[src/rtl/assoc_wb_cache_ctrl.sv]
// 2-way set-associative, write-back, write-allocate data cache controller.
// Byte-wide CPU port, block-wide memory port, per-set LRU and saturating hit/miss counters.
module assoc_wb_cache_ctrl #(
  parameter int ADDR_W      = 8,
  parameter int OFFSET_BITS = 2,
  parameter int SET_BITS    = 2,
  parameter int CNT_W       = 16,
  localparam int BLK_W      = 8 << OFFSET_BITS,
  localparam int TAG_W      = ADDR_W - SET_BITS - OFFSET_BITS,
  localparam int SETS       = 1 << SET_BITS,
  localparam int MADDR_W    = ADDR_W - OFFSET_BITS
) (
  input  logic               CLK,
  input  logic               RESET,
  input  logic [ADDR_W-1:0]  ADDRESS,
  input  logic               READENABLE,
  input  logic               WRITEENABLE,
  input  logic [7:0]         WRITEDATA,
  output logic [7:0]         READDATA,
  output logic               BUSYWAIT,
  output logic               MEM_READ,
  output logic               MEM_WRITE,
  output logic [MADDR_W-1:0] MEM_ADDRESS,
  output logic [BLK_W-1:0]   MEM_WRITEDATA,
  input  logic [BLK_W-1:0]   MEM_READDATA,
  input  logic               MEM_BUSYWAIT,
  output logic [CNT_W-1:0]   HIT_COUNT,
  output logic [CNT_W-1:0]   MISS_COUNT
);

  localparam logic [1:0] IDLE      = 2'd0;
  localparam logic [1:0] WRITEBACK = 2'd1;
  localparam logic [1:0] FETCH     = 2'd2;

  logic [TAG_W-1:0]       addr_tag;
  logic [SET_BITS-1:0]    addr_set;
  logic [OFFSET_BITS-1:0] addr_off;

  logic [SETS-1:0]  valid_q [2];
  logic [SETS-1:0]  dirty_q [2];
  logic [SETS-1:0]  lru_q;
  logic [TAG_W-1:0] tag_q  [2][SETS];
  logic [BLK_W-1:0] data_q [2][SETS];

  logic [1:0] state_q;
  logic       victim_q;
  logic       victim_sel;
  logic       hit0, hit1, hit, hit_way, req;

  assign addr_tag = ADDRESS[ADDR_W-1 -: TAG_W];
  assign addr_set = ADDRESS[OFFSET_BITS +: SET_BITS];
  assign addr_off = ADDRESS[OFFSET_BITS-1:0];

  assign hit0    = valid_q[0][addr_set] && (tag_q[0][addr_set] == addr_tag);
  assign hit1    = valid_q[1][addr_set] && (tag_q[1][addr_set] == addr_tag);
  assign hit     = hit0 || hit1;
  assign hit_way = !hit0;
  assign req     = READENABLE || WRITEENABLE;

  assign BUSYWAIT = req && !((state_q == IDLE) && hit);

  always_comb begin
    READDATA = '0;
    if (hit) READDATA = data_q[hit_way][addr_set][{addr_off, 3'b000} +: 8];
  end

  // Empty ways are filled before anything is evicted; way0 wins a tie.
  always_comb begin
    victim_sel = lru_q[addr_set];
    if (!valid_q[0][addr_set])      victim_sel = 1'b0;
    else if (!valid_q[1][addr_set]) victim_sel = 1'b1;
  end

  always_comb begin
    MEM_READ      = 1'b0;
    MEM_WRITE     = 1'b0;
    MEM_ADDRESS   = '0;
    MEM_WRITEDATA = '0;
    case (state_q)
      WRITEBACK: begin
        MEM_WRITE     = 1'b1;
        MEM_ADDRESS   = {tag_q[victim_q][addr_set], addr_set};
        MEM_WRITEDATA = data_q[victim_q][addr_set];
      end
      FETCH: begin
        MEM_READ    = 1'b1;
        MEM_ADDRESS = {addr_tag, addr_set};
      end
      default: ;
    endcase
  end

  always_ff @(posedge CLK) begin
    if (RESET) begin
      state_q    <= IDLE;
      victim_q   <= 1'b0;
      lru_q      <= '0;
      valid_q[0] <= '0;
      valid_q[1] <= '0;
      dirty_q[0] <= '0;
      dirty_q[1] <= '0;
      HIT_COUNT  <= '0;
      MISS_COUNT <= '0;
    end else begin
      case (state_q)
        IDLE: begin
          if (req && hit) begin
            lru_q[addr_set] <= !hit_way;
            if (HIT_COUNT != '1) HIT_COUNT <= HIT_COUNT + 1'b1;
            if (WRITEENABLE) dirty_q[hit_way][addr_set] <= 1'b1;
          end else if (req) begin
            if (MISS_COUNT != '1) MISS_COUNT <= MISS_COUNT + 1'b1;
            victim_q <= victim_sel;
            state_q  <= (valid_q[victim_sel][addr_set] && dirty_q[victim_sel][addr_set])
                        ? WRITEBACK : FETCH;
          end
        end
        WRITEBACK: if (!MEM_BUSYWAIT) state_q <= FETCH;
        FETCH: begin
          if (!MEM_BUSYWAIT) begin
            valid_q[victim_q][addr_set] <= 1'b1;
            dirty_q[victim_q][addr_set] <= 1'b0;
            state_q                     <= IDLE;
          end
        end
        default: state_q <= IDLE;
      endcase
    end
  end

  // Tag and data storage carry no reset; the valid bits qualify them.
  always_ff @(posedge CLK) begin
    if (!RESET) begin
      if (state_q == IDLE && req && hit && WRITEENABLE)
        data_q[hit_way][addr_set][{addr_off, 3'b000} +: 8] <= WRITEDATA;
      else if (state_q == FETCH && !MEM_BUSYWAIT) begin
        data_q[victim_q][addr_set] <= MEM_READDATA;
        tag_q[victim_q][addr_set]  <= addr_tag;
      end
    end
  end

endmodule
[config.mk]
export PLATFORM = asap7
export DESIGN_NAME = assoc_wb_cache_ctrl
export DESIGN_NICKNAME = d
export VERILOG_FILES = /design/src/rtl/assoc_wb_cache_ctrl.sv
export SDC_FILE = /design/constraint.sdc
export NUM_CORES = 1
export LEC_CHECK = 0
export BUFFER_PORTS_ARGS = -buffer_cell BUFx2_ASAP7_75t_R
export CORE_ASPECT_RATIO = 1.25
export CORE_MARGIN = 1
export CORE_UTILIZATION = 40
export CORNER = TC
export CTS_CLUSTER_DIAMETER = 5
export DETAILED_ROUTE_END_ITERATION = 12
export GPL_TIMING_DRIVEN = 1
export SYNTH_ARGS = -nofsm -noshare
export SYNTH_HDL_FRONTEND = slang
export SYNTH_SLANG_ARGS = --single-unit
[constraint.sdc]
# times in ps, capacitances in fF
create_clock -name CLK -period 1012 [get_ports CLK]
set_clock_uncertainty 10 [all_clocks]
set_input_delay 50.6 -clock CLK [delete_from_list [all_inputs] [get_ports CLK]]
set_output_delay 50.6 -clock CLK [all_outputs]
set_load 2 [all_outputs]
Word level (Yosys, flattened, before mapping). Memories as Yosys holds them, arrays and structs flattened. A register that Yosys moved wholly into a read port is not among the register bits. Cells that the tools add are included.

Bits in registers: 39. Bits in writable memories: 304. Input bits: 53. Output and inout port bits: 81. Logic and storage cells: 140. Memories kept: 4.

Add/subtract/negate cells: 3. $lt $le $gt $ge: 4. Equal/unequal tests: 10. Shifts and indexed selects: 3. Mux-type cells: 82. Bitwise logic cells: 2. Reductions and logical operators: 27.

Memory list: data_q (words 2, width 128, read ports 2, clocked after memory_dff 1, write ports 1, line 43) `logic [BLK_W-1:0] data_q [2][SETS];`; tag_q (words 2, width 16, read ports 3, clocked after memory_dff 1, write ports 1, line 42) `logic [TAG_W-1:0] tag_q [2][SETS];`; dirty_q (words 2, width 4, read ports 1, clocked after memory_dff 0, write ports 2, line 40) `logic [SETS-1:0] dirty_q [2];`; valid_q (words 2, width 4, read ports 3, clocked after memory_dff 0, write ports 2, line 39) `logic [SETS-1:0] valid_q [2];`.

Operators with widths (count): 2-to-1 mux 128 bit (4); 2-to-1 mux 32 bit (7); binary-select mux 32 bit (select 2 bit) (2); demux 32 bit (select 2 bit) (2); OR reduction 128 bit (1); 2-to-1 mux 4 bit (15); adder 16 x 1 -> 16 bit, second input constant (2); 2-to-1 mux 1 bit (32); inequality test 16 bit, second input constant (2); variable shift 8 x 7 -> 32 bit, first input constant (1); indexed part select 32 x 6 -> 8 bit (1); indexed part select 8 x 7 -> 32 bit (1); binary-select mux 4 bit (select 2 bit) (3); 2-to-1 mux 16 bit (1); logical AND 1 bit (12); one-hot mux 6 bit (2 select lines) (1); OR reduction 4 bit (3); binary-select mux 1 bit (select 2 bit) (5); 2-to-1 mux 2 bit (5); demux 4 bit (select 2 bit) (1); == test 4 bit (2); 2-to-1 mux 8 bit (1); inequality test 2 bit, second input constant (4); AND reduction 4 bit (2); 17 further kinds (21).

Logic depth before layout (Yosys ltp). Gate-level depths: netlist of run 1.

Word-level depth: 15. Gate-level depth with buffers: 13. Depth with buffers taken out: 9.

Worst setup path before layout of run 1. No wires, ideal clock.

Kind: input -> output. From: input ADDRESS[3]. To: output READDATA[2]. Data arrival time: 384.3 ps. Data required time: 951.4 ps. Slack: 567.1 ps. Stages on the path: 12. Buffers on the path: 3. Cells stage by stage: BUFx12f > NAND2x1 > OA211x2 > NOR2x1 > XNOR2x2 > OR5x1 > BUFx2 > BUFx2 > AO221x1 > AND4x1 > OAI22x1 > OA21x2.

Cells in the longest elaborated chain, start to end: 13. Elaborated cells on any way between the ends: 23. Classes of those cells: eq/ne (2); shift (1); mux (14); bitwise (1); reduce/logical (4); memory (1).

Ends and longest elaborated chain: from (decl) (line 15) `input logic [ADDR_W-1:0] ADDRESS,`; NOT 2 -> 3 bit (implied by the code) (line 54, 55, 64); binary-select mux 4 bit (select 2 bit) (line 54) `assign hit0 = valid_q[0][addr_set] && (tag_q[0][addr_set] == addr_tag);`; 2-to-1 mux 4 bit (implied by the code) (2 in a row) (line 54); == test 4 bit (line 54); logical AND 1 bit (line 54); logical NOT 1 bit (line 57) `assign hit_way = !hit0;`; memory read (2 x 128 bit); binary-select mux 32 bit (select 2 bit) (line 64) `if (hit) READDATA = data_q[hit_way][addr_set][{addr_off, 3'b000} +: 8];`; 2-to-1 mux 32 bit (implied by the code) (2 in a row) (line 64); indexed part select 32 x 6 -> 8 bit (line 64); 2-to-1 mux 8 bit * (line 64); to (decl) (line 19) `output logic [7:0] READDATA,`.

Every way passes the cells marked *; elsewhere a longest branch is shown, timed or not. The select of a mux whose other input is x is not followed.

==> out/qor.txt, run 1 <==
DETAILED ROUTING
-----------------------------------------------------------------------------------------------------------------
Vias after detailed routing                                                                                24,000
Final Routed Wirelength                                                                                   8910 µm
WL/cell                                                                                                   3.37 µm
DR vias/cell                                                                                                 9.08
Number of nets with antenna violations after routing                                                            0
TritonRoute pass-1 iters                                                                                        7
DRC violations left                                                                                             0
First DRT Iteration DRCs                                                                                      709

GRT
-----------------------------------------------------------------------------------------------------------------
Largest net degree at the start of global routing                                                             162
First-pass GRT wire length                                                                              12,800 µm
Grt ovf                                                                                                         0
GR Util All Layers                                                                                          12.0%
Number of global-route vias before repair                                                                  20,900

STA
-----------------------------------------------------------------------------------------------------------------
Fmax                                                                                                     1380 MHz
Setup repair after global routing missed its margin                                                         false
Total setup violations reported at the end of the flow                                                          0
Final Max Slew Viols                                                                                           60
Actual transition at the worst max-transition pin                                                          375 ps
Tightest slew margin relative to the limit                                                                 -17.2%
Final min period                                                                                           725 ps
Final critical-path share of the clock period                                                               71.7%
Final hold violation count                                                                                      0
Total negative slack for setup checks                                                                        0 ps

SETUP PATH
-----------------------------------------------------------------------------------------------------------------
Cell Chain, Critical Path                                                                            NAND2x1 -> OA211x2 -> AO21x2 -> BUFx6f -> INVx1 -> OR5x1 -> BUFx10 -> AO221x1 -> AND4x1 -> OAI22x1 -> OA21x2 -> BUFx2
Buffers and inverters on the worst path                                                                         4
Crit Path Class                                                                                      flop to primary output
Maximum single-stage delay on the critical path                                                             62 ps
Setup crit end kind                                                                                  primary output
Arrival @ worst endpoint                                                                                   665 ps
Family with the most delay on the worst path                                                         compound AO/OA/AOI/OAI gates
Cell with the largest stage delay on the worst path                                                  AO221x1_ASAP7_75t_R
Startpoint types                                                                                             flop
Required @ worst endpoint                                                                                  951 ps
Critical-path maximum fanout                                                                                  139

FINAL LAYOUT
-----------------------------------------------------------------------------------------------------------------
Antenna Cells                                                                                                   0
FF+latch area                                                                                             100 µm²
Number of nets in the layout                                                                                2,430
Share of cells above drive strength 1                                                                       31.5%
Multi-input gate area in the final layout                                                                 171 µm²
Fillers                                                                                                     3,470
Area overhead of the layout relative to synthesis                                                           9.96%
Non-Filler Instances                                                                                        2,647

FLOORPLANNING
-----------------------------------------------------------------------------------------------------------------
Die ar.                                                                                                   859 µm²
Area of the core region                                                                                   736 µm²
Die height                                                                                                32.5 µm
Die width                                                                                                 26.4 µm
Number of placement rows                                                                                      112
I/O pin total                                                                                                 134
Effective utilization at floorplan                                                                          40.5%

CLOCKING
-----------------------------------------------------------------------------------------------------------------
Number of buffers inserted during clock tree synthesis                                                         54
Clock latency reported for the late side of the worst-skew pair                                            101 ps
Post-CTS clock slew at the launch and capture registers of the worst setup and hold paths                   12 ps
Post-cts repair resize count                                                                                    0
CTS tree                                                                                                     done
Clock root buffer                                                                                    BUFx8_ASAP7_75t_R
Buffer depth of the longest clock path                                                                          3
H-tree levels                                                                                                   2
Count of clock tree sinks                                                                                     344

YOSYS
-----------------------------------------------------------------------------------------------------------------
Largest family of logic cells by synthesized area                                                    compound AO/OA/AOI/OAI gates
Post-synthesis simple-gate area fraction                                                                    21.8%
Syn Area/Cell                                                                                           0.127 µm²
Most frequently used flop master after synthesis                                                     DFFHQNx1_ASAP7_75t_R
Biggest area consumer among synthesized cells                                                        DFFHQNx1_ASAP7_75t_R
Arithmetic-cell share of the synthesized area counting full adders, half adders and majority gates             0%
Portion of synthesized cell area occupied by the leading cell type                                          33.7%
Complex-gate fraction of the synthesized area                                                               34.2%
Number of distinct standard cells referenced by the synthesized netlist                                        41
Gate count after technology mapping                                                                         2,344
Top cells by area in the synthesized netlist                                                         DFFHQNx1_ASAP7_75t_R, AOI21x1_ASAP7_75t_R, AND3x1_ASAP7_75t_R, AO221x1_ASAP7_75t_R, OA21x2_ASAP7_75t_R
Sequential element share of the synthesized area                                                            33.7%
Post-Syn Nets                                                                                               2,397
Warning count from the yosys run                                                                                1
Post-synthesis async set-or-reset flop share                                                                   0%
Share of the synthesized netlist area taken by xor and xnor gates                                           1.40%
Seq cells post-synth                                                                                          344
Summed instance area of the synthesized netlist                                                           298 µm²

POWER AND IR DROP
-----------------------------------------------------------------------------------------------------------------
Share of total power in sequential cells                                                                    36.6%
Worst voltage drop across the vdd grid                                                                    1.81 mV
Net load switching power                                                                                 0.463 mW
Internal power consumption                                                                                1.18 mW
Net Sw Frac                                                                                                 28.1%
Static leakage power                                                                                       298 nW
Power density cells                                                                                   5030 nW/µm²
Pwr Total                                                                                                 1.65 mW
Part of the power in combinational logic                                                                    19.4%
Proportion of power drawn by the clock network                                                              44.0%

PLACED DESIGN
-----------------------------------------------------------------------------------------------------------------
HPWL after detailed placement                                                                             5440 µm
Number of input and output port buffers inserted                                                              133
Total instance count after detailed placement                                                               2,507
Gp weighted congestion                                                                                      0.592

RUN STATUS
-----------------------------------------------------------------------------------------------------------------
Failing checks                                                                                         slew limit
Result of the run                                                                                    finished, violations left

WORST HOLD PATH
-----------------------------------------------------------------------------------------------------------------
Min-Delay Path Class                                                                                 input port to flop

FLOW RUN
-----------------------------------------------------------------------------------------------------------------
Max-cap check violation count                                                                                   0

==> synthesized netlist by cell type (8+ instances only) <==
master and number:
OA211x2_ASAP7_75t_R 154, XNOR2x2_ASAP7_75t_R 17, NOR2x1_ASAP7_75t_R 31, BUFx3_ASAP7_75t_R 17
AND2x4_ASAP7_75t_R 19, AO21x1_ASAP7_75t_R 49, OAI21x1_ASAP7_75t_R 13, AND4x1_ASAP7_75t_R 33
AOI21x1_ASAP7_75t_R 219, BUFx2_ASAP7_75t_R 174, AND3x1_ASAP7_75t_R 255, NAND2x1_ASAP7_75t_R 189
AOI22x1_ASAP7_75t_R 64, OR3x1_ASAP7_75t_R 80, XOR2x2_ASAP7_75t_R 8, OA21x2_ASAP7_75t_R 181
OR2x2_ASAP7_75t_R 21, NAND2x2_ASAP7_75t_R 14, AND2x2_ASAP7_75t_R 46, AO221x1_ASAP7_75t_R 128
OAI22x1_ASAP7_75t_R 28, INVx1_ASAP7_75t_R 200, BUFx6f_ASAP7_75t_R 15, DFFHQNx1_ASAP7_75t_R 344
==> flip-flops by register name, indices dropped and copies added, names as in the netlist, named ones only <==
register,flops
state_q,2
valid_q,8
tag_q,32
lru_q,4
dirty_q,8
victim_q,1
MISS_COUNT,16
data_q,256
HIT_COUNT,16
==> cell type report <==
class | instances | share of cell area (%)
multi-input combinational | 1585 | 52.3
inverter | 202 | 2.70
sequential | 344 | 30.6
clock inverter | 19 | 0.845
clock buffer | 83 | 7.14
tap | 224 | 1.99
timing repair buffer | 190 | 4.44
==> worst paths after layout <==
check	startpoint	slack (ps)	endpoint	depth (start not counted)
max	valid_q[0][2]	287	READDATA[3]	12
min	RESET	4	MISS_COUNT[8]	3
max reg2reg	valid_q[0][2]	312	data_q[0][19]	11
min reg2reg	valid_q[1][0]	43	valid_q[1][0]	1
==> placed cells by master, fill, tap and decap left out, types with 14 or more instances in the layout <==
cell type / n
AOI21x1_ASAP7_75t_R: 219
NAND2x2_ASAP7_75t_R: 14
BUFx2_ASAP7_75t_R: 173
NOR2x1_ASAP7_75t_R: 31
DFFHQNx1_ASAP7_75t_R: 343
NAND2x1_ASAP7_75t_R: 189
AO221x1_ASAP7_75t_R: 128
INVx1_ASAP7_75t_R: 200
BUFx16f_ASAP7_75t_R: 52
OR2x2_ASAP7_75t_R: 21
XNOR2x2_ASAP7_75t_R: 17
OA21x2_ASAP7_75t_R: 181
AND4x1_ASAP7_75t_R: 33
AND2x4_ASAP7_75t_R: 19
OA211x2_ASAP7_75t_R: 154
OR3x1_ASAP7_75t_R: 80
BUFx3_ASAP7_75t_R: 15
OAI22x1_ASAP7_75t_R: 28
AND2x2_ASAP7_75t_R: 46
AOI22x1_ASAP7_75t_R: 64
AO21x1_ASAP7_75t_R: 48
AND3x1_ASAP7_75t_R: 255
==> through the flow <==
stage          utilization (%)  worst slack, ps  instance area (µm²)  hold slack, ps
2_1_floorplan                -              567                  298            40.8
3_3_place_gp              40.6              237                  299            42.0
3_5_place_dp              40.6              242                  299            42.4
4_1_cts                   44.5              311                  328           0.385
5_1_grt                   44.5              266                  328           0.105
6_report                  44.5              287                  328            4.35
==> what timing repair did <==
action	CTS	global route
hold endpoints to repair	171	0
hold buffers	38	0
setup buffers	0	0
==> cell families (layout without fill, tap and decap cells) <==
kind of cell / after synthesis / count (layout)
AOI/OAI and AO/OA: 851 / 851
xor gates and xnor gates: 26 / 26
DFF: 344 / 344
buffers and inverters: 415 / 494
and+or+nand+nor: 708 / 708
==> power groups by stage <==
stage	combinational, mW	clock [mW]	sequential, mW
2_1_floorplan	0.287	0	0.600
3_3_place_gp	0.310	0	0.611
3_5_place_dp	0.314	0	0.612
4_1_cts	0.317	0.728	0.602
5_1_grt	0.333	0.746	0.607
6_report	0.320	0.725	0.602
==> metal layers <==
metal  wire, µm  global-route usage [%]
M5          370                    3.38
M2         3080                    26.8
M7            0                       0
M3         4360                    24.5
M6            0                       0
M4         1100                    3.65
==> tightest hold or removal path: cells and delay by family <==
kind            cells  cell delay [ps]
compound gates      1               19
buf+inv             2               55
Power figures use the tool's default switching activity.
==> inputs of run 2 (changes only) <==
clock period = 610 ps   (was 1012 ps; I/O delays follow)
==> run 2 against run 1 <==
The run now ends clean. Combinational power rose by 73%. Die area did not move. Largest power group unchanged. Sequential share of layout area fell by 0.69 points. Sequential power rose by 66%. Critical endpoint is now READDATA[6]. Largest cell class unchanged. Power rose by 63%. Critical path depth fell by 1. Global-route usage rose by 0.10 points. Final cell count rose by 3.4%. Wire length rose by 1.1%. Cell area rose by 2.3%. First-iteration DRC count fell by 2.4%. Clock-buffer cell count fell by 10.
==> out/qor.txt, run 2 (same netlist as run 1, synthesis figures left out) <==
STA
--------------------------------------------------------------------------------------------------------
Final min period                                                                                  598 ps
Setup repair after global routing missed its margin                                                false   unchanged
Total negative slack for setup checks                                                               0 ps   unchanged
Final hold violation count                                                                             0   unchanged
Total setup violations reported at the end of the flow                                                 0   unchanged
Fmax                                                                                            1670 MHz
Tightest slew margin relative to the limit                                                         32.8%   was -17.2%
Min setup slack post-route                                                                       11.5 ps   was 287 ps
Final critical-path share of the clock period                                                      98.1%
Actual transition at the worst max-transition pin                                                 215 ps   was 375 ps
Final Max Slew Viols                                                                                   0   was 60

DETAILED ROUTING
--------------------------------------------------------------------------------------------------------
Number of nets with antenna violations after routing                                                   0   unchanged
Vias after detailed routing                                                                       24,300   was 24,000
M4 wirelength from detailed routing                                                              1080 µm   was 1100 µm
Final Routed Wirelength                                                                          9010 µm   was 8910 µm
DR vias/cell                                                                                        8.88   was 9.08
DRC violations left                                                                                    0   unchanged
TritonRoute pass-1 iters                                                                               5   was 7
WL/cell                                                                                          3.29 µm   was 3.37 µm
Sum of M3 wire segment lengths after detailed routing                                            4470 µm   was 4360 µm
Wire length on M2                                                                                3150 µm   was 3080 µm
First DRT Iteration DRCs                                                                             692   was 709

SETUP PATH
--------------------------------------------------------------------------------------------------------
Crit Path Class                                                                             flop to primary output   unchanged
Startpoint of the lowest-slack register-to-register path                                     tag_q[0][1]   was valid_q[0][2]
Worst-case reg-to-reg path depth                                                                      11   unchanged
Critical register-to-register path endpoint                                                 data_q[1][14]   was data_q[0][19]
Family with the most delay on the worst path                                                compound AO/OA/AOI/OAI gates   unchanged
Startpoint types                                                                                    flop   unchanged
Setup crit end kind                                                                         primary output   unchanged
Origin of the worst setup path                                                               tag_q[0][1]   was valid_q[0][2]
Cell Chain, Critical Path                                                                   NAND2x1 -> OA211x2 -> NOR2x1 -> XNOR2x2 -> OR5x2 -> BUFx10 -> AO221x1 -> AND4x1 -> OAI22x1 -> OA21x2 -> BUFx2   was NAND2x1 -> OA211x2 -> AO21x2 -> BUFx6f -> INVx1 -> OR5x1 -> BUFx10 -> AO221x1 -> AND4x1 -> OAI22x1 -> OA21x2 -> BUFx2
Arrival @ worst endpoint                                                                          558 ps   was 665 ps
Maximum single-stage delay on the critical path                                                    61 ps   was 62 ps
Setup slack, reg-to-reg                                                                            59 ps   was 312 ps
Critical-path maximum fanout                                                                          75   was 139
Buffers and inverters on the worst path                                                                2   was 4
Cell with the largest stage delay on the worst path                                         OR5x2_ASAP7_75t_R   was AO221x1_ASAP7_75t_R
Required @ worst endpoint                                                                         570 ps   was 951 ps

CLOCKING
--------------------------------------------------------------------------------------------------------
H-tree levels                                                                                          2   unchanged
Number of buffers inserted during clock tree synthesis                                                52   was 54
CTS tree                                                                                            done   unchanged
Count of clock tree sinks                                                                            344   unchanged
Buffer depth of the longest clock path                                                                 3   unchanged
Post-CTS clock slew at the launch and capture registers of the worst setup and hold paths          13 ps   was 12 ps
Clock latency reported for the late side of the worst-skew pair                                   104 ps   was 101 ps
Clock root buffer                                                                           BUFx8_ASAP7_75t_R   unchanged

FINAL LAYOUT
--------------------------------------------------------------------------------------------------------
Antenna Cells                                                                                          0   unchanged
Most common cell after layout, fill and taps aside                                          DFFHQNx1_ASAP7_75t_R   unchanged
Share of cells above drive strength 1                                                              34.0%   was 31.5%
Area overhead of the layout relative to synthesis                                                  12.5%   was 9.96%
Highest-count cells in the layout ignoring fill and taps                                    DFFHQNx1_ASAP7_75t_R, AND3x1_ASAP7_75t_R, BUFx2_ASAP7_75t_R, AOI21x1_ASAP7_75t_R, INVx1_ASAP7_75t_R   was DFFHQNx1_ASAP7_75t_R, AND3x1_ASAP7_75t_R, AOI21x1_ASAP7_75t_R, INVx1_ASAP7_75t_R, NAND2x1_ASAP7_75t_R
Number of flip-flops under the largest register name                                                 256   unchanged
Non-Filler Instances                                                                               2,737   was 2,647
Final design instance area without fill                                                          335 µm²   was 328 µm²
Largest registers                                                                           data_q: 256 flops, tag_q: 32 flops   unchanged
Number of nets in the layout                                                                       2,522   was 2,430
Register with the most flip-flops                                                                 data_q   unchanged

GRT
--------------------------------------------------------------------------------------------------------
GR Util All Layers                                                                                 12.1%   was 12.0%
First-pass GRT wire length                                                                     13,000 µm   was 12,800 µm
Number of global-route vias before repair                                                         21,500   was 20,900
Largest net degree at the start of global routing                                                    132   was 162
Grt ovf                                                                                                0   unchanged

FLOORPLANNING
--------------------------------------------------------------------------------------------------------
Die height                                                                                       32.5 µm   unchanged
Die ar.                                                                                          859 µm²   unchanged
Effective utilization at floorplan                                                                 40.5%   unchanged
Number of placement rows                                                                             112   unchanged
Area of the core region                                                                          736 µm²   unchanged
I/O pin total                                                                                        134   unchanged
Die width                                                                                        26.4 µm   unchanged

PLACED DESIGN
--------------------------------------------------------------------------------------------------------
DP Worst Slack                                                                                   30.7 ps   was 242 ps
Placed inst area                                                                                 301 µm²   was 299 µm²
HPWL after detailed placement                                                                    5640 µm   was 5440 µm
Gp weighted congestion                                                                             0.588   was 0.592
Number of input and output port buffers inserted                                                     133   unchanged
Total instance count after detailed placement                                                      2,528   was 2,507

FLOW RUN
--------------------------------------------------------------------------------------------------------
Max-cap check violation count                                                                          0   unchanged

WORST HOLD PATH
--------------------------------------------------------------------------------------------------------
Hold path cells                                                                                        4   was 3
Endpoint with the worst hold slack                                                          data_q[0][96]   was MISS_COUNT[8]
Hold Crit Start                                                                             MEM_READDATA[0]   was RESET
Min-Delay Path Class                                                                        input port to flop   unchanged

POWER AND IR DROP
--------------------------------------------------------------------------------------------------------
Worst voltage drop across the vdd grid                                                           3.23 mV   was 1.81 mV
Static leakage power                                                                              307 nW   was 298 nW
Power density cells                                                                          8020 nW/µm²   was 5030 nW/µm²
Pwr Total                                                                                        2.69 mW   was 1.65 mW

RUN STATUS
--------------------------------------------------------------------------------------------------------
Result of the run                                                                           finished, final reports clean   was finished, violations left

## run 2: changes by cell type in the layout (fill, tap and decap cells not counted), moves of 2 or more
cell	change
BUFx4f_ASAP7_75t_R	-4
BUFx3_ASAP7_75t_R	+15
INVx8_ASAP7_75t_R	+2
BUFx16f_ASAP7_75t_R	-4
BUFx6f_ASAP7_75t_R	+6
CKINVDCx11_ASAP7_75t_R	+3
BUFx10_ASAP7_75t_R	+4
BUFx2_ASAP7_75t_R	+68
## run 2: cell type report
| type | instances | area, µm² |
|---|---|---|
| clock inverters | 25 | 4.55 |
| well taps | 224 | 6.53 |
| fillers | 3587 | 401 |
| repair buffers | 284 | 22.9 |
| clock buffers | 73 | 20.8 |
| flip-flops and latches | 344 | 100 |
| multi-input cells | 1585 | 171 |
| inverters | 202 | 8.86 |
## run 2: stage by stage
step / hold WS, ps / utilization, %
2_1_floorplan: 40.8 / -
3_3_place_gp: 42.3 / 40.9
3_5_place_dp: 42.9 / 40.9
4_1_cts: 0.0334 / 45.4
5_1_grt: 0.235 / 45.5
6_report: 5.14 / 45.5
## run 2: per-layer routing
| metal | global-route usage (%) | vias to the layer above | part of all wire (%) |
|---|---|---|---|
| M7 | 0 | - | 0 |
| M6 | 0 | 0 | 0 |
| M5 | 2.74 | 2 | 3.4 |
| M4 | 3.13 | 269 | 12 |
| M3 | 25.3 | 1920 | 50 |
| M2 | 27.4 | 13400 | 35 |
| M1 | - | 8729 | - |
## run 2: timing repair
item                       CTS  global route
pin swaps                    0             2
gates resized for setup      8             2
setup buffers                0             2
setup endpoints to repair    5             8
gates cloned                 0             1
hold endpoints to repair   289             0
hold buffers               107             0
## run 2: how the worst max path moves through the flow
| stage | slack (ps) | cells after the start | to |
|---|---|---|---|
| finish | 12 | 11 | READDATA[6] |
| global route | 0.3 | 11 | READDATA[4] |
| global placement | 37 | 11 | data_q[1][46] |
| detailed placement | 31 | 11 | data_q[0][14] |
| CTS | 2 | 11 | READDATA[0] |
| floorplan | 188 | 10 | MISS_COUNT[3] |
## run 2: worst register-to-register path, delay by kind of cell (launching register included)
family	cells	stage delay [ps]
AO/OA/AOI/OAI	4	229
XOR/XNOR	1	39
buffers and inverters	2	52
flip-flops	1	58
AND/OR/NAND/NOR	4	146
## run 2: where the power goes
| group | total (mW) | internal (mW) | switching [mW] |
|---|---|---|---|
| registers | 1.00 | 0.887 | 0.114 |
| clock network | 1.14 | 0.748 | 0.389 |
| logic | 0.553 | 0.271 | 0.282 |
==> inputs of run 3 (changes only) <==
RECOVER_POWER = 25   (was default)
==> run 3 against run 2 <==
Register-to-register slack got worse by 3 ps. Global-route usage unchanged. Worst hold slack improved by 0.39 ps. Sequential cell count stayed put. Power is essentially flat. Via count down 0.23%. Utilization barely moved. Sequential share of layout area hardly changed.
==> out/qor.txt, run 3 (same netlist as run 1, synthesis figures left out) <==
STA
--------------------------------------------------------------------------------------------------------
Setup repair after global routing missed its margin                                                false   unchanged
Final min period                                                                                  598 ps   about the same
Tightest slew margin relative to the limit                                                         9.19%   was 32.8%
Fmax                                                                                            1670 MHz   about the same
Final critical-path share of the clock period                                                      98.0%   was 98.1%
Final hold violation count                                                                             0   unchanged
Total negative slack for setup checks                                                               0 ps   unchanged
Actual transition at the worst max-transition pin                                                 291 ps   was 215 ps
Total setup violations reported at the end of the flow                                                 0   unchanged
Final Max Slew Viols                                                                                   0   unchanged
Minimum hold slack                                                                               5.53 ps   was 5.14 ps

FLOORPLANNING
--------------------------------------------------------------------------------------------------------
Die height                                                                                       32.5 µm   unchanged
Number of placement rows                                                                             112   unchanged
Die ar.                                                                                          859 µm²   unchanged
Effective utilization at floorplan                                                                 40.5%   unchanged
Die width                                                                                        26.4 µm   unchanged
I/O pin total                                                                                        134   unchanged
Area of the core region                                                                          736 µm²   unchanged

PLACED DESIGN
--------------------------------------------------------------------------------------------------------
Placed inst area                                                                                 301 µm²   unchanged
HPWL after detailed placement                                                                    5640 µm   unchanged
Total instance count after detailed placement                                                      2,528   unchanged
Number of input and output port buffers inserted                                                     133   unchanged
Gp weighted congestion                                                                             0.588   unchanged

FINAL LAYOUT
--------------------------------------------------------------------------------------------------------
Share of cells above drive strength 1                                                              34.0%   about the same
Largest registers                                                                           data_q: 256 flops, tag_q: 32 flops   unchanged
Register with the most flip-flops                                                                 data_q   unchanged
Most common cell after layout, fill and taps aside                                          DFFHQNx1_ASAP7_75t_R   unchanged
Highest-count cells in the layout ignoring fill and taps                                    DFFHQNx1_ASAP7_75t_R, AND3x1_ASAP7_75t_R, BUFx2_ASAP7_75t_R, AOI21x1_ASAP7_75t_R, INVx1_ASAP7_75t_R   unchanged
Number of flip-flops under the largest register name                                                 256   unchanged
Final design instance area without fill                                                          335 µm²   about the same
Antenna Cells                                                                                          0   unchanged
Number of nets in the layout                                                                       2,522   unchanged
Area overhead of the layout relative to synthesis                                                  12.5%   about the same
Non-Filler Instances                                                                               2,737   unchanged

SETUP PATH
--------------------------------------------------------------------------------------------------------
Arrival @ worst endpoint                                                                          557 ps   was 558 ps
Startpoint types                                                                                    flop   unchanged
Crit Path Class                                                                             flop to primary output   unchanged
Critical-path maximum fanout                                                                          75   unchanged
Required @ worst endpoint                                                                         570 ps   about the same
Setup slack, reg-to-reg                                                                            56 ps   was 59 ps
Setup crit end kind                                                                         primary output   unchanged

FLOW RUN
--------------------------------------------------------------------------------------------------------
Max-cap check violation count                                                                          0   unchanged

CLOCKING
--------------------------------------------------------------------------------------------------------
Clock latency reported for the late side of the worst-skew pair                                   104 ps   about the same
CTS tree                                                                                            done   unchanged
Count of clock tree sinks                                                                            344   unchanged
Clock root buffer                                                                           BUFx8_ASAP7_75t_R   unchanged
Post-CTS clock slew at the launch and capture registers of the worst setup and hold paths          13 ps   about the same
Number of buffers inserted during clock tree synthesis                                                52   unchanged
H-tree levels                                                                                          2   unchanged
Buffer depth of the longest clock path                                                                 3   unchanged

GRT
--------------------------------------------------------------------------------------------------------
GR Util All Layers                                                                                 12.1%   unchanged
Largest net degree at the start of global routing                                                    132   unchanged
Number of global-route vias before repair                                                         21,500   unchanged
Grt ovf                                                                                                0   unchanged
First-pass GRT wire length                                                                     13,000 µm   unchanged

DETAILED ROUTING
--------------------------------------------------------------------------------------------------------
Wire length on M2                                                                                3180 µm   was 3150 µm
DR vias/cell                                                                                        8.86   was 8.88
DRC violations left                                                                                    0   unchanged
Number of nets with antenna violations after routing                                                   0   unchanged
Sum of M3 wire segment lengths after detailed routing                                            4490 µm   was 4470 µm
Final Routed Wirelength                                                                          9020 µm   was 9010 µm
M4 wirelength from detailed routing                                                              1040 µm   was 1080 µm
WL/cell                                                                                          3.29 µm   about the same
TritonRoute pass-1 iters                                                                               5   unchanged
Vias after detailed routing                                                                       24,200   was 24,300
First DRT Iteration DRCs                                                                             667   was 692

WORST HOLD PATH
--------------------------------------------------------------------------------------------------------
Min-Delay Path Class                                                                        input port to flop   unchanged

RUN STATUS
--------------------------------------------------------------------------------------------------------
Result of the run                                                                           finished, final reports clean   unchanged

POWER AND IR DROP
--------------------------------------------------------------------------------------------------------
Power density cells                                                                          8030 nW/µm²   was 8020 nW/µm²
Static leakage power                                                                              307 nW   about the same
Worst voltage drop across the vdd grid                                                           3.23 mV   about the same

[run 3: cell types whose count changed in the layout (fill, tap and decap cells not counted)]
cell               change
BUFx3_ASAP7_75t_R      -8
INVx1_ASAP7_75t_R      +1
BUFx2_ASAP7_75t_R      +8
INVx2_ASAP7_75t_R      -1
[run 3: layout make-up]
| class | instances | area [µm²] |
|---|---|---|
| repair buffers | 284 | 22.8 |
| clock buffers | 73 | 20.8 |
| well taps | 224 | 6.53 |
| fillers | 3592 | 401 |
| inverters | 202 | 8.85 |
| flip-flops and latches | 344 | 100 |
| multi-input cells | 1585 | 171 |
| clock inverters | 25 | 4.55 |
[run 3: power by group]
group,leakage (nW),switching (mW),internal (mW),total (mW)
clock network,36.4,0.389,0.748,1.14
logic,194,0.282,0.271,0.553
registers,76.0,0.114,0.887,1.00
total,307,0.784,1.91,2.69
[run 3: worst paths after layout]
check	from	endpoint	cells past startpoint
worst max-delay path	tag_q[0][1]	READDATA[6]	11
worst max register to register	tag_q[0][1]	data_q[1][14]	11
worst min-delay path	MEM_READDATA[0]	data_q[0][96]	4
worst min register to register	valid_q[1][0]	valid_q[1][0]	1
[run 3: critical path, cell delays in order (launching register included)]
cell                  delay (ps)
DFFHQNx1_ASAP7_75t_R          58
NAND2x1_ASAP7_75t_R           11
OA211x2_ASAP7_75t_R           41
NOR2x1_ASAP7_75t_R            21
XNOR2x2_ASAP7_75t_R           39
OR5x2_ASAP7_75t_R             61
BUFx10_ASAP7_75t_R            36
AO221x1_ASAP7_75t_R           47
AND4x1_ASAP7_75t_R            26
OAI22x1_ASAP7_75t_R           23
OA21x2_ASAP7_75t_R            33
BUFx2_ASAP7_75t_R             24
[run 3: per-stage QoR]
stage	worst slack (ps)	total power, mW	utilization, %
after CTS	1.68	2.68	45.4
after detailed placement	30.7	1.54	40.9
final	12.0	2.69	45.5
after floorplan	188	1.47	-
after global placement	37.4	1.53	40.9
after global routing	0.329	2.75	45.5
[run 3: timing repair]
item,CTS,global route
setup buffers,0,2
cloned,0,1
gates resized for setup,8,2
setup endpoints to repair,5,8
pin swaps,0,2
hold buffers,107,0
endpoints found under the hold margin,289,0
[run 3: metal layers]
layer	global-route usage, %	part of all wire (%)
M2	27.4	35
M3	25.3	50
M4	3.13	12
M5	2.74	3.4
M6	0	0
M7	0	0
